--- config.mk ---
export PLATFORM = ihp-sg13g2
export DESIGN_NAME = key_capture_4
export DESIGN_NICKNAME = d
export VERILOG_FILES = /design/src/rtl/key_capture_pkg.sv /design/src/rtl/debounce_1.sv /design/src/rtl/key_capture_4.sv
export SDC_FILE = /design/constraint.sdc
export NUM_CORES = 1
export LEC_CHECK = 0
export BUFFER_PORTS_ARGS = -buffer_cell sg13g2_buf_2
export CORE_MARGIN = 24
export CORE_UTILIZATION = 57
export CTS_BUF_LIST = sg13g2_buf_4 sg13g2_buf_8
export CTS_CLUSTER_DIAMETER = 30
export DETAILED_ROUTE_END_ITERATION = 12
export MAX_ROUTING_LAYER = Metal4
export PLACE_DENSITY = 0.79
export RECOVER_POWER = 50
export SYNTH_ARGS = -nofsm -noshare
export SYNTH_HDL_FRONTEND = slang
export SYNTH_SLANG_ARGS = --single-unit
--- constraint.sdc ---
create_clock -name clk -period 1.5 [get_ports clk]
set_input_delay 0.3 -clock clk [delete_from_list [all_inputs] [get_ports clk]]
set_output_delay 0.3 -clock clk [all_outputs]
set_load 0.005 [all_outputs]
--- src/rtl/key_capture_pkg.sv ---
// Shared types and constants for the four-key capture block: FSM states,
// the default debounce period and a lowest-set-bit helper.
package key_capture_pkg;

  localparam int NUM_KEYS                = 4;
  localparam int DEFAULT_DEBOUNCE_CYCLES = 16;

  typedef enum logic [1:0] {
    IDLE    = 2'd0,
    HOLD    = 2'd1,
    RELEASE = 2'd2
  } state_t;

  // Isolates the lowest set bit so the lowest-index key wins.
  function automatic logic [NUM_KEYS-1:0] lowest_one_hot(input logic [NUM_KEYS-1:0] v);
    return v & (~v + NUM_KEYS'(1));
  endfunction

endpackage

--- src/rtl/debounce_1.sv ---
// One key: 2-flop synchronizer, then a level that only changes after the
// synchronized input has disagreed with it for DEBOUNCE_CYCLES cycles in a row.
module debounce_1 #(
  parameter int DEBOUNCE_CYCLES = 16
) (
  input  logic clk,
  input  logic rst,
  input  logic key,
  output logic stable
);

  localparam int             CW   = $clog2(DEBOUNCE_CYCLES);
  localparam logic [CW-1:0]  LAST = CW'(DEBOUNCE_CYCLES - 1);

  logic          sync1_reg;
  logic          sync2_reg;
  logic          stable_reg;
  logic [CW-1:0] cnt_reg;

  always_ff @(posedge clk) begin
    if (rst) begin
      sync1_reg  <= 1'b0;
      sync2_reg  <= 1'b0;
      stable_reg <= 1'b0;
      cnt_reg    <= '0;
    end else begin
      sync1_reg <= key;
      sync2_reg <= sync1_reg;
      // Counter tracks consecutive disagreeing cycles; any agreement restarts it.
      if (sync2_reg == stable_reg) begin
        cnt_reg <= '0;
      end else if (cnt_reg == LAST) begin
        stable_reg <= sync2_reg;
        cnt_reg    <= '0;
      end else begin
        cnt_reg <= cnt_reg + CW'(1);
      end
    end
  end

  assign stable = stable_reg;

endmodule

--- src/rtl/key_capture_4.sv ---
// Debounces four keys, captures the lowest-index fresh press as a one-hot
// code and holds it until acknowledged, then waits for all keys released.
module key_capture_4
  import key_capture_pkg::*;
#(
  parameter int DEBOUNCE_CYCLES = DEFAULT_DEBOUNCE_CYCLES
) (
  input  logic                clk,
  input  logic                rst,
  input  logic [NUM_KEYS-1:0] key_in,
  input  logic                ack,
  output logic [NUM_KEYS-1:0] a,
  output logic                en
);

  logic [NUM_KEYS-1:0] stable;
  logic [NUM_KEYS-1:0] stable_prev_reg;
  logic [NUM_KEYS-1:0] rise;
  logic [NUM_KEYS-1:0] a_reg;
  logic                en_reg;
  state_t              state_reg;

  generate
    for (genvar gi = 0; gi < NUM_KEYS; gi++) begin : g_key
      debounce_1 #(
        .DEBOUNCE_CYCLES(DEBOUNCE_CYCLES)
      ) u_debounce (
        .clk   (clk),
        .rst   (rst),
        .key   (key_in[gi]),
        .stable(stable[gi])
      );
    end
  endgenerate

  // Only a 0->1 edge of the debounced level counts as a press.
  assign rise = stable & ~stable_prev_reg;

  always_ff @(posedge clk) begin
    if (rst) begin
      stable_prev_reg <= '0;
      state_reg       <= IDLE;
      a_reg           <= '0;
      en_reg          <= 1'b0;
    end else begin
      stable_prev_reg <= stable;
      case (state_reg)
        IDLE: begin
          if (|rise) begin
            a_reg     <= lowest_one_hot(rise);
            en_reg    <= 1'b1;
            state_reg <= HOLD;
          end
        end
        HOLD: begin
          if (ack) begin
            a_reg     <= '0;
            en_reg    <= 1'b0;
            state_reg <= RELEASE;
          end
        end
        RELEASE: begin
          if (stable == '0) begin
            state_reg <= IDLE;
          end
        end
        default: begin
          a_reg     <= '0;
          en_reg    <= 1'b0;
          state_reg <= IDLE;
        end
      endcase
    end
  end

  assign a  = a_reg;
  assign en = en_reg;

endmodule

==> results.json, run 1 <==
{
  "period_minus_slack_ns": 1.123,
  "diodes": 0,
  "area_delta_synth_final_pct": 17.07,
  "grt_max_degree": 9,
  "nets": 217,
  "cellLeakagePower_nw": 101.9,
  "holdPathEnd": "g_key[3].u_debounce.sync1_reg",
  "avgSynthCellArea_um2": 20.34,
  "power_mw": 1.890,
  "min_from": "key_in[3]",
  "dp_worst_setup_slack_ns": 0.4055,
  "cap_viol_max_count": 0,
  "fin_crit_sh_pct": 74.90,
  "die_h_um": 120.9,
  "relSlewSlack_pct": 88.62,
  "critPathCaptureType": "register",
  "placed_area_um2": 3413,
  "clkLatencyLatePin_ns": 0.22,
  "dieArea_um2": 14620,
  "r2r_setup_slack_ns": 0.38,
  "firstDrtPassIters": 4,
  "cp_data_arrival_time_ns": 1.20,
  "ys.flop_type": "dfrbpq_1",
  "numClockSinks": 39,
  "start_util_pct": 61.44,
  "internal_power_mw": 1.652,
  "cts_buffers": 9,
  "grt-ovfl-total": 0,
  "drt_wl_total_um": 3865,
  "place_inst": 199,
  "critPathMaxFanout": 7,
  "worst-setup-path-type": "register to register",
  "portBuffers": 11,
  "gp_congestion": 0.5542,
  "p_per_area_nw_per_um2": 532.9,
  "antenna_found_initial": 0,
  "drc_errors": 0,
  "hold_viol_final": 0,
  "r2r_start": "state_reg[1]",
  "r2r_cells": 4,
  "largest_register_ffs": 16,
  "synth_area_leaders": "dfrbpq_1 63%, xor2_1 5.7%, nor2b_1 5.1%",
  "layout_setup_ws_ns": 0.3765,
  "rows": 18,
  "drv_fanout": 0,
  "design_area_um2": 3547,
  "ir_drop_uv": 7351,
  "netlist_area_um2": 3030,
  "fmax_mhz": 890.1,
  "wl_metal2_um": 2316,
  "groute.usage.overall_pct": 5.855,
  "worstMarginPinSlew_ns": 0.2853,
  "h-tree-depth": 3,
  "clock-skew-final_ns": 0.004073,
  "drt_iter0_drc": 37,
  "synth_top_area_share_pct": 63.05,
  "drt-vias-per-instance": 5.167,
  "drive_above_1_share_pct": 10.53,
  "ant_nets": 0,
  "cts_hold_buf": 0,
  "p_switching_uw": 237.8,
  "tns_ns": 0,
  "clockRootBuffer": "buf_4",
  "cts_tree": "built",
  "metal4_length_um": 50,
  "cts.repair.resized": 0,
  "r2r-end": "a[2]",
  "fin_cells": 209,
  "setup_viol": 0,
  "startpoint_type": "register",
  "power_frac_clock_pct": 22.7,
  "routedWlPerCell_um": 18.49,
  "num_vias": 1080,
  "hpwl_um": 2959,
  "drv_slew": 0,
  "wl_metal3_um": 1498,
  "yosysUniqueCellTypes": 26,
  "clock_path_buffers": 2,
  "synth_top_cell_by_area": "dfrbpq_1",
  "holdPathStages": 2,
  "rsz0062_at_grt": "no",
  "worst_ep_required_time_ns": 1.58,
  "io_pins": 12,
  "fillers": 226,
  "seq_power_share_pct": 75.3,
  "pwr-share-comb_pct": 2.0,
  "switching_share_pct": 12.58,
  "taps": 0,
  "core_um2": 4932,
  "ys_seq_area_share_pct": 63.05,
  "hold_path_class": "input pin to register",
  "synth-seq-cells": 39,
  "die_width_um": 120.9,
  "post-cts-setup-buffer-count": 0,
  "outcome": "finished, final reports clean",
  "clkTransAtPathRegs_ns": 0.04,
  "syn_inst": 149,
  "top_layer": "Metal4",
  "layout_common_cells": "39 x dfrbpq_1, 39 x tiehi, 19 x nor2_1",
  "ys_warn_count": 1,
  "grt_pass1_wl_um": 6667,
  "grt_pass1_vias": 1130
}
-- stage by stage --
step	utilization, %	hold WS (ns)
floorplan	-	0.2464
global placement	69.21	0.2491
detailed placement	69.21	0.2486
CTS	71.96	0.2192
global route	71.93	0.2074
finish	71.93	0.2303
-- power groups by stage --
stage                     Sequential (mW)  Combinational [mW]  Clock (mW)
after global routing                 1.42              0.0435       0.487
after floorplan                      1.44              0.0259           0
after CTS                            1.42              0.0362       0.452
after global placement               1.44              0.0351           0
final                                1.42              0.0378       0.430
after detailed placement             1.44              0.0361           0
-- cells in the mapped netlist (2+ instances only) --
cell and number:
a221oi_1 4, nand2_1 9, nand2b_1 3, inv_1 2, and2_1 5, a21oi_1 4
nand4_1 4, nor2_1 19, buf_1 2, nor2b_1 17, mux2_1 4, o21ai_1 3
dfrbpq_1 39, xor2_1 12, xnor2_1 4, nor3_1 5, nand3_1 4
-- worst max path at each step --
stage | from | to | slack [ns] | cells past startpoint
global route | state_reg[1] | a[2] | 0.28 | 4
finish | state_reg[1] | a[2] | 0.38 | 4
floorplan | state_reg[1] | en | 0.52 | 4
CTS | state_reg[1] | a[2] | 0.38 | 4
global placement | state_reg[1] | en | 0.48 | 4
detailed placement | state_reg[1] | a[2] | 0.41 | 4
-- final cells by class --
| class | instances | area (µm²) | area share, % |
|---|---|---|---|
| repair buffers | 14 | 119.8 | 3.376 |
| tie cells | 39 | 283.0 | 7.980 |
| inverters | 2 | 10.89 | 0.3069 |
| clock buffers | 9 | 130.6 | 3.683 |
| clock inverters | 1 | 5.443 | 0.1535 |
| flip-flops and latches | 39 | 1911 | 53.86 |
| multi-input cells | 105 | 1087 | 30.64 |
-- logic make-up (layout without fill, tap and decap cells) --
family          count (synthesis)  count (layout)  share of synthesized area [%]
other cells                     1              39                         0.2395
mux                             4               4                          2.395
buf+inv                         4              26                         0.8383
simple gates                   74              74                          21.80
xor+xnor                       16              16                          7.665
compound gates                 11              11                          4.012
flops                          39              39                          63.05
-- critical path, stage by stage, from the launching register on --
cell	delay, ns
dfrbpq_1	0.22
or2_1	0.17
nor4_2	0.29
a221oi_1	0.15
nor3_1	0.15
-- metal layers --
| metal | global-route usage (%) | vias to the layer above |
|---|---|---|
| Metal5 | - | - |
| Metal4 | 0 | 0 |
| Metal3 | 6.122 | 12 |
| Metal2 | 11.36 | 453 |
| Metal1 | - | 615 |
Note: power is estimated with default switching activity, not from simulation.
==> run 2: changes to the inputs <==
--- a/config.mk
+++ b/config.mk
@@ -7,7 +7,7 @@
 export LEC_CHECK = 0
 export BUFFER_PORTS_ARGS = -buffer_cell sg13g2_buf_2
 export CORE_MARGIN = 24
-export CORE_UTILIZATION = 57
+export CORE_UTILIZATION = 54
 export CTS_BUF_LIST = sg13g2_buf_4 sg13g2_buf_8
 export CTS_CLUSTER_DIAMETER = 30
 export DETAILED_ROUTE_END_ITERATION = 12
==> constraint.sdc (replaced) <==
create_clock -name clk -period 0.95 [get_ports clk]
set_input_delay 0.19 -clock clk [delete_from_list [all_inputs] [get_ports clk]]
set_output_delay 0.19 -clock clk [all_outputs]
set_load 0.005 [all_outputs]
==> run 2 against run 1 <==
Setup slack worse by 0.36 ns. Combinational power is 57% higher. Global-route usage is 0.050 points lower. Utilization is 4.1 points lower. Hold slack worse by 0.11 ns. Largest power group unchanged. Highest routed layer unchanged.
==> results.json, run 2 (same netlist as run 1, synthesis figures left out) <==
{
  "cellLeakagePower_nw": 123.4,
  "fillers": 257,
  "worst_path_max_delay_cell": "dfrbpq_1",
  "critPathMaxFanout": 6,
  "final_common_cell": "tiehi",
  "outcome": "finished, final reports clean",
  "cap_viol_max_count": 0,
  "fmax_mhz": 1070,
  "clkTransAtPathRegs_ns": 0.04,
  "critPathCaptureType": "register",
  "path_delay_family": "simple AND/OR/NAND/NOR gates",
  "grt-ovfl-total": 0,
  "regArea_um2": 1912,
  "grt_max_degree": 9,
  "hold_path_class": "input pin to register",
  "worstMarginPinSlew_ns": 0.2973,
  "largest_register_ffs": 16,
  "num_vias": 1148,
  "period_minus_slack_ns": 0.9343,
  "cp_data_arrival_time_ns": 1.03,
  "wl_metal2_um": 2491,
  "antenna_found_initial": 0,
  "drt_iter0_drc": 42,
  "nets": 230,
  "relSlewSlack_pct": 88.14,
  "hpwl_um": 3148,
  "clkLatencyLatePin_ns": 0.22,
  "cts_buffers": 9,
  "groute.usage.overall_pct": 5.805,
  "drv_fanout": 0,
  "drt-vias-per-instance": 5.171,
  "diodes": 0,
  "rows": 19,
  "startpoint_type": "register",
  "cts_hold_buf": 0,
  "grt_pass1_wl_um": 7149,
  "utilization_pct": 67.78,
  "layout_common_cells": "39 x tiehi, 38 x dfrbpq_1, 20 x buf_1",
  "worst-setup-path-type": "register to register",
  "fin_crit_sh_pct": 98.35,
  "die_h_um": 122.9,
  "clockRootBuffer": "buf_4",
  "wl_metal3_um": 1644,
  "core_um2": 5378,
  "p_per_area_nw_per_um2": 823.6,
  "numClockSinks": 39,
  "drv_slew": 0,
  "multi_input_area_um2": 1094,
  "dieArea_um2": 15110,
  "rsz0062_at_grt": "yes",
  "start_util_pct": 56.34,
  "placed_area_um2": 3487,
  "drive_above_1_share_pct": 9.910,
  "ant_nets": 0,
  "h-tree-depth": 3,
  "area_delta_synth_final_pct": 20.30,
  "gp_congestion": 0.6079,
  "firstDrtPassIters": 4,
  "top_layer": "Metal4",
  "max_stage_delay_ns": 0.19,
  "io_pins": 12,
  "routedWlPerCell_um": 18.80,
  "design_area_um2": 3645,
  "grt_pass1_vias": 1207,
  "critPathBufInv": 1,
  "cts_tree": "built",
  "metal4_length_um": 38,
  "hold_viol_final": 0,
  "setup_viol": 0,
  "drt_wl_total_um": 4174,
  "taps": 0,
  "die_width_um": 122.9,
  "cp_cell_sequence": "buf_1 > nand2b_1 > o21ai_1 > and2_1 > or4_1",
  "clock_path_buffers": 2,
  "ir_drop_uv": 8365,
  "worst_ep_required_time_ns": 1.05,
  "portBuffers": 11,
  "clock-skew-final_ns": 0.003262,
  "drc_errors": 0
}
[run 2: cell count changes in the layout (fill, tap and decap cells not counted)]
| cell | previous run | this run |
|---|---|---|
| dfrbpq_1 | 39 | 38 |
| nor2b_2 | 1 | 2 |
| buf_1 | 4 | 20 |
| nor2_1 | 19 | 18 |
| nor2b_1 | 17 | 16 |
| buf_2 | 10 | 7 |
| nor2_2 | 0 | 1 |
| dfrbpq_2 | 0 | 1 |
[run 2: metrics by stage]
stage / setup TNS (ns) / setup slack (ns) / hold WS (ns) / std cells / total power [mW]
2_1_floorplan: 0 / 0.01823 / 0.2464 / 187 / 2.310
3_5_place_dp: 0 / 0.007721 / 0.2497 / 209 / 2.330
6_report: 0 / 0.01568 / 0.1208 / 222 / 3.002
3_3_place_gp: 0 / 0.04702 / 0.2479 / 209 / 2.326
5_1_grt: -0.1670 / -0.05112 / 0.09919 / 222 / 3.089
4_1_cts: 0 / 0.003561 / 0.1139 / 221 / 3.014
[run 2: routing by layer]
metal / vias up / global-route usage (%)
Metal5: - / -
Metal3: 10 / 5.507
Metal2: 498 / 12.00
Metal1: 640 / -
Metal4: 0 / 0
[run 2: area by class of cell]
class                           count  area share [%]
Sequential cell                    39           52.46
Clock inverter                      1          0.1493
Timing Repair Buffer               27           5.724
Tie cell                           39           7.765
Multi-Input combinational cell    105           30.01
Inverter                            2          0.2987
Clock buffer                        9           3.584
[run 2: worst reg2reg max path, delay by kind of cell, from the launching register on]
| kind | cells | stage delay [ns] |
|---|---|---|
| simple gates | 3 | 0.37 |
| compound gates | 1 | 0.15 |
| buf+inv | 1 | 0.11 |
| flops | 1 | 0.19 |
[run 2: worst paths after layout]
path	from	slack, ns	end	cells after the start
max	state_reg[1]	0.02	en	5
min	key_in[1]	0.12	g_key[1].u_debounce.sync1_reg	2
max reg2reg	state_reg[1]	0.02	en	5
min reg2reg	g_key[3].u_debounce.sync1_reg	0.26	g_key[3].u_debounce.sync2_reg	1
[run 2: where the power goes]
group	switching (mW)	total (mW)	internal, mW
Combinational	0.0382	0.0595	0.0212
Clock	0.347	0.697	0.350
Sequential	0.00760	2.25	2.24
Total	0.393	3.00	2.61
[run 2: repair_timing]
| action | CTS | global route |
|---|---|---|
| setup buffers | 2 | 1 |
| gates resized for setup | 3 | 2 |
| pin swaps | 2 | 8 |
| endpoints found under the setup margin | 1 | 4 |
==> run 3: changes to the inputs <==
--- a/config.mk
+++ b/config.mk
@@ -5,6 +5,7 @@
 export SDC_FILE = /design/constraint.sdc
 export NUM_CORES = 1
 export LEC_CHECK = 0
+export ABC_AREA = 1
 export BUFFER_PORTS_ARGS = -buffer_cell sg13g2_buf_2
 export CORE_MARGIN = 24
 export CORE_UTILIZATION = 54
==> run 3 against run 2 <==
Final area shrank 2.9%. Sequential share of layout area grew 1.7 points. Flip-flop and latch count is the same. Routed wire length shrank 7.3%. Cell count grew 5.0%. Total power shrank 0.21%. Critical endpoint is now a[2]. Critical path type unchanged. Setup slack gained 0.020 ns. Non-clock buffer count shrank 8. First-iteration DRC count shrank 17%.
==> results.json, run 3 <==
{
  "die_h_um": 121.9,
  "largest_register_ffs": 16,
  "fin_hold_ws_ns": 0.1218,
  "io_pins": 12,
  "hold_path_class": "input pin to register",
  "layout_common_cells": "39 x tiehi, 35 x dfrbpq_1, 30 x inv_1",
  "fin_crit_sh_pct": 96.24,
  "fmax_mhz": 1094,
  "ys_top_cells_by_count": "39 x dfrbpq_1, 30 x inv_1, 27 x nor2_1",
  "p_per_area_nw_per_um2": 846.8,
  "rows": 18,
  "dp_worst_setup_slack_ns": 0.01782,
  "drv_fanout": 0,
  "worst_path_max_delay_cell": "dfrbpq_2",
  "drive_above_1_share_pct": 14.59,
  "cp_cell_sequence": "nor2_2 > nand2_2 > nor2b_2 > nand3_1 > nand3_1 > buf_4 > nand2_1 > a21oi_2",
  "grt_pass1_vias": 1135,
  "setup_viol": 0,
  "rsz0062_at_grt": "yes",
  "drt-vias-per-instance": 4.700,
  "syn_inst": 168,
  "num_vias": 1095,
  "h-tree-depth": 3,
  "clock-skew-final_ns": 0.004040,
  "synth_top_area_share_pct": 64.76,
  "relSlewSlack_pct": 92.48,
  "drc_errors": 0,
  "grt-ovfl-total": 0,
  "synth_area_leaders": "dfrbpq_1 65%, nor2_1 6.6%, inv_1 5.5%",
  "drt_iter0_drc": 35,
  "layout_setup_ws_ns": 0.03573,
  "design_area_um2": 3538,
  "nets": 241,
  "gp_congestion": 0.5615,
  "r2r_start": "state_reg[1]",
  "start_util_pct": 59.04,
  "yosysUniqueCellTypes": 19,
  "antenna_found_initial": 0,
  "cellLeakagePower_nw": 105.9,
  "synth-seq-cells": 39,
  "firstDrtPassIters": 4,
  "r2r_setup_slack_ns": 0.04,
  "max_stage_delay_ns": 0.20,
  "ys_warn_count": 1,
  "ys.flop_type": "dfrbpq_1",
  "taps": 0,
  "crit_start": "state_reg[1]",
  "endpoint": "a[2]",
  "grt_pass1_wl_um": 6429,
  "period_minus_slack_ns": 0.9143,
  "ys_seq_area_share_pct": 64.76,
  "synth_top_cell_by_area": "dfrbpq_1",
  "clkLatencyLatePin_ns": 0.22,
  "grt_max_degree": 9,
  "clock_path_buffers": 2,
  "avgSynthCellArea_um2": 17.56,
  "cp_data_arrival_time_ns": 1.00,
  "cts_hold_buf": 0,
  "cap_viol_max_count": 0,
  "groute.usage.overall_pct": 5.619,
  "startpoint_type": "register",
  "core_um2": 4997,
  "die_width_um": 121.9,
  "critPathMaxFanout": 5,
  "routedWlPerCell_um": 16.61,
  "drt_wl_total_um": 3871,
  "final_common_cell": "tiehi",
  "clkTransAtPathRegs_ns": 0.04,
  "worst_ep_required_time_ns": 1.04,
  "outcome": "finished, final reports clean",
  "hold_viol_final": 0,
  "r2r-end": "a[2]",
  "yosysMostFrequentCell": "dfrbpq_1",
  "worstMarginPinSlew_ns": 0.1886,
  "cts_buffers": 9,
  "dieArea_um2": 14860,
  "hpwl_um": 2995,
  "area_delta_synth_final_pct": 19.93,
  "clockRootBuffer": "buf_4",
  "worst-setup-path-type": "register to register",
  "crit_top_cell": "nand3_1",
  "tns_ns": 0,
  "ant_nets": 0,
  "fillers": 234,
  "ir_drop_uv": 6328,
  "drv_slew": 0,
  "placed_area_um2": 3340,
  "portBuffers": 11,
  "critPathCaptureType": "register",
  "netlist_area_um2": 2950,
  "cts_tree": "built",
  "diodes": 0,
  "r2r_cells": 8,
  "numClockSinks": 39
}
[run 3: worst min path at each step]
stage                                        start                              to  cells after the start
global placement     g_key[2].u_debounce.sync1_reg   g_key[2].u_debounce.sync2_reg                      1
global route                             key_in[2]   g_key[2].u_debounce.sync1_reg                      2
floorplan           g_key[1].u_debounce.cnt_reg[0]  g_key[1].u_debounce.cnt_reg[0]                      1
finish                                   key_in[2]   g_key[2].u_debounce.sync1_reg                      2
CTS                                      key_in[2]   g_key[2].u_debounce.sync1_reg                      2
detailed placement   g_key[0].u_debounce.sync1_reg   g_key[0].u_debounce.sync2_reg                      1
[run 3: cell type report]
cell class | count | area [µm²] | area share, %
Tie cell | 39 | 283.0 | 8.000
Clock buffer | 9 | 130.6 | 3.692
Timing Repair Buffer | 19 | 170.6 | 4.821
Multi-Input combinational cell | 96 | 865.5 | 24.46
Inverter | 30 | 165.1 | 4.667
Sequential cell | 39 | 1918 | 54.21
Clock inverter | 1 | 5.443 | 0.1538
[run 3: what timing repair did]
action | CTS | global route
cloned | 0 | 0
resized for setup | 0 | 8
setup endpoints to repair | 1 | 10
endpoints found under the hold margin | 0 | 0
setup buffers | 1 | 3
pin swaps | 2 | 1
[run 3: through the flow]
step           util (%)  instances  total power, mW
2_1_floorplan         -        206            2.309
6_report          70.81        233            2.996
3_3_place_gp      66.85        219            2.322
3_5_place_dp      66.85        219            2.325
4_1_cts           69.72        230            3.014
5_1_grt           70.81        233            3.087
[run 3: critical path, delay by kind of cell (launching register included)]
| family | cells | cell delay (ns) |
|---|---|---|
| simple gates | 6 | 0.43 |
| flops | 1 | 0.20 |
| buf+inv | 1 | 0.10 |
| compound gates | 1 | 0.06 |
[run 3: power breakdown]
part / internal, mW / total (mW) / switching, mW
Combinational: 0.0220 / 0.0611 / 0.0390
Clock: 0.350 / 0.690 / 0.340
Sequential: 2.24 / 2.24 / 0.00603
[run 3: cells by family after synthesis]
group | Yosys count | share of synthesized area, %
xor gates and xnor gates | 4 | 1.968
buffers and inverters | 32 | 6.027
other | 1 | 0.2460
DFF | 39 | 64.76
AOI/OAI and AO/OA | 19 | 6.765
and+or+nand+nor | 73 | 20.23
[run 3: routing by layer]
metal,GRT usage [%],wire (µm)
Metal4,0,49
Metal5,-,0
Metal3,5.708,1443
Metal2,11.12,2377
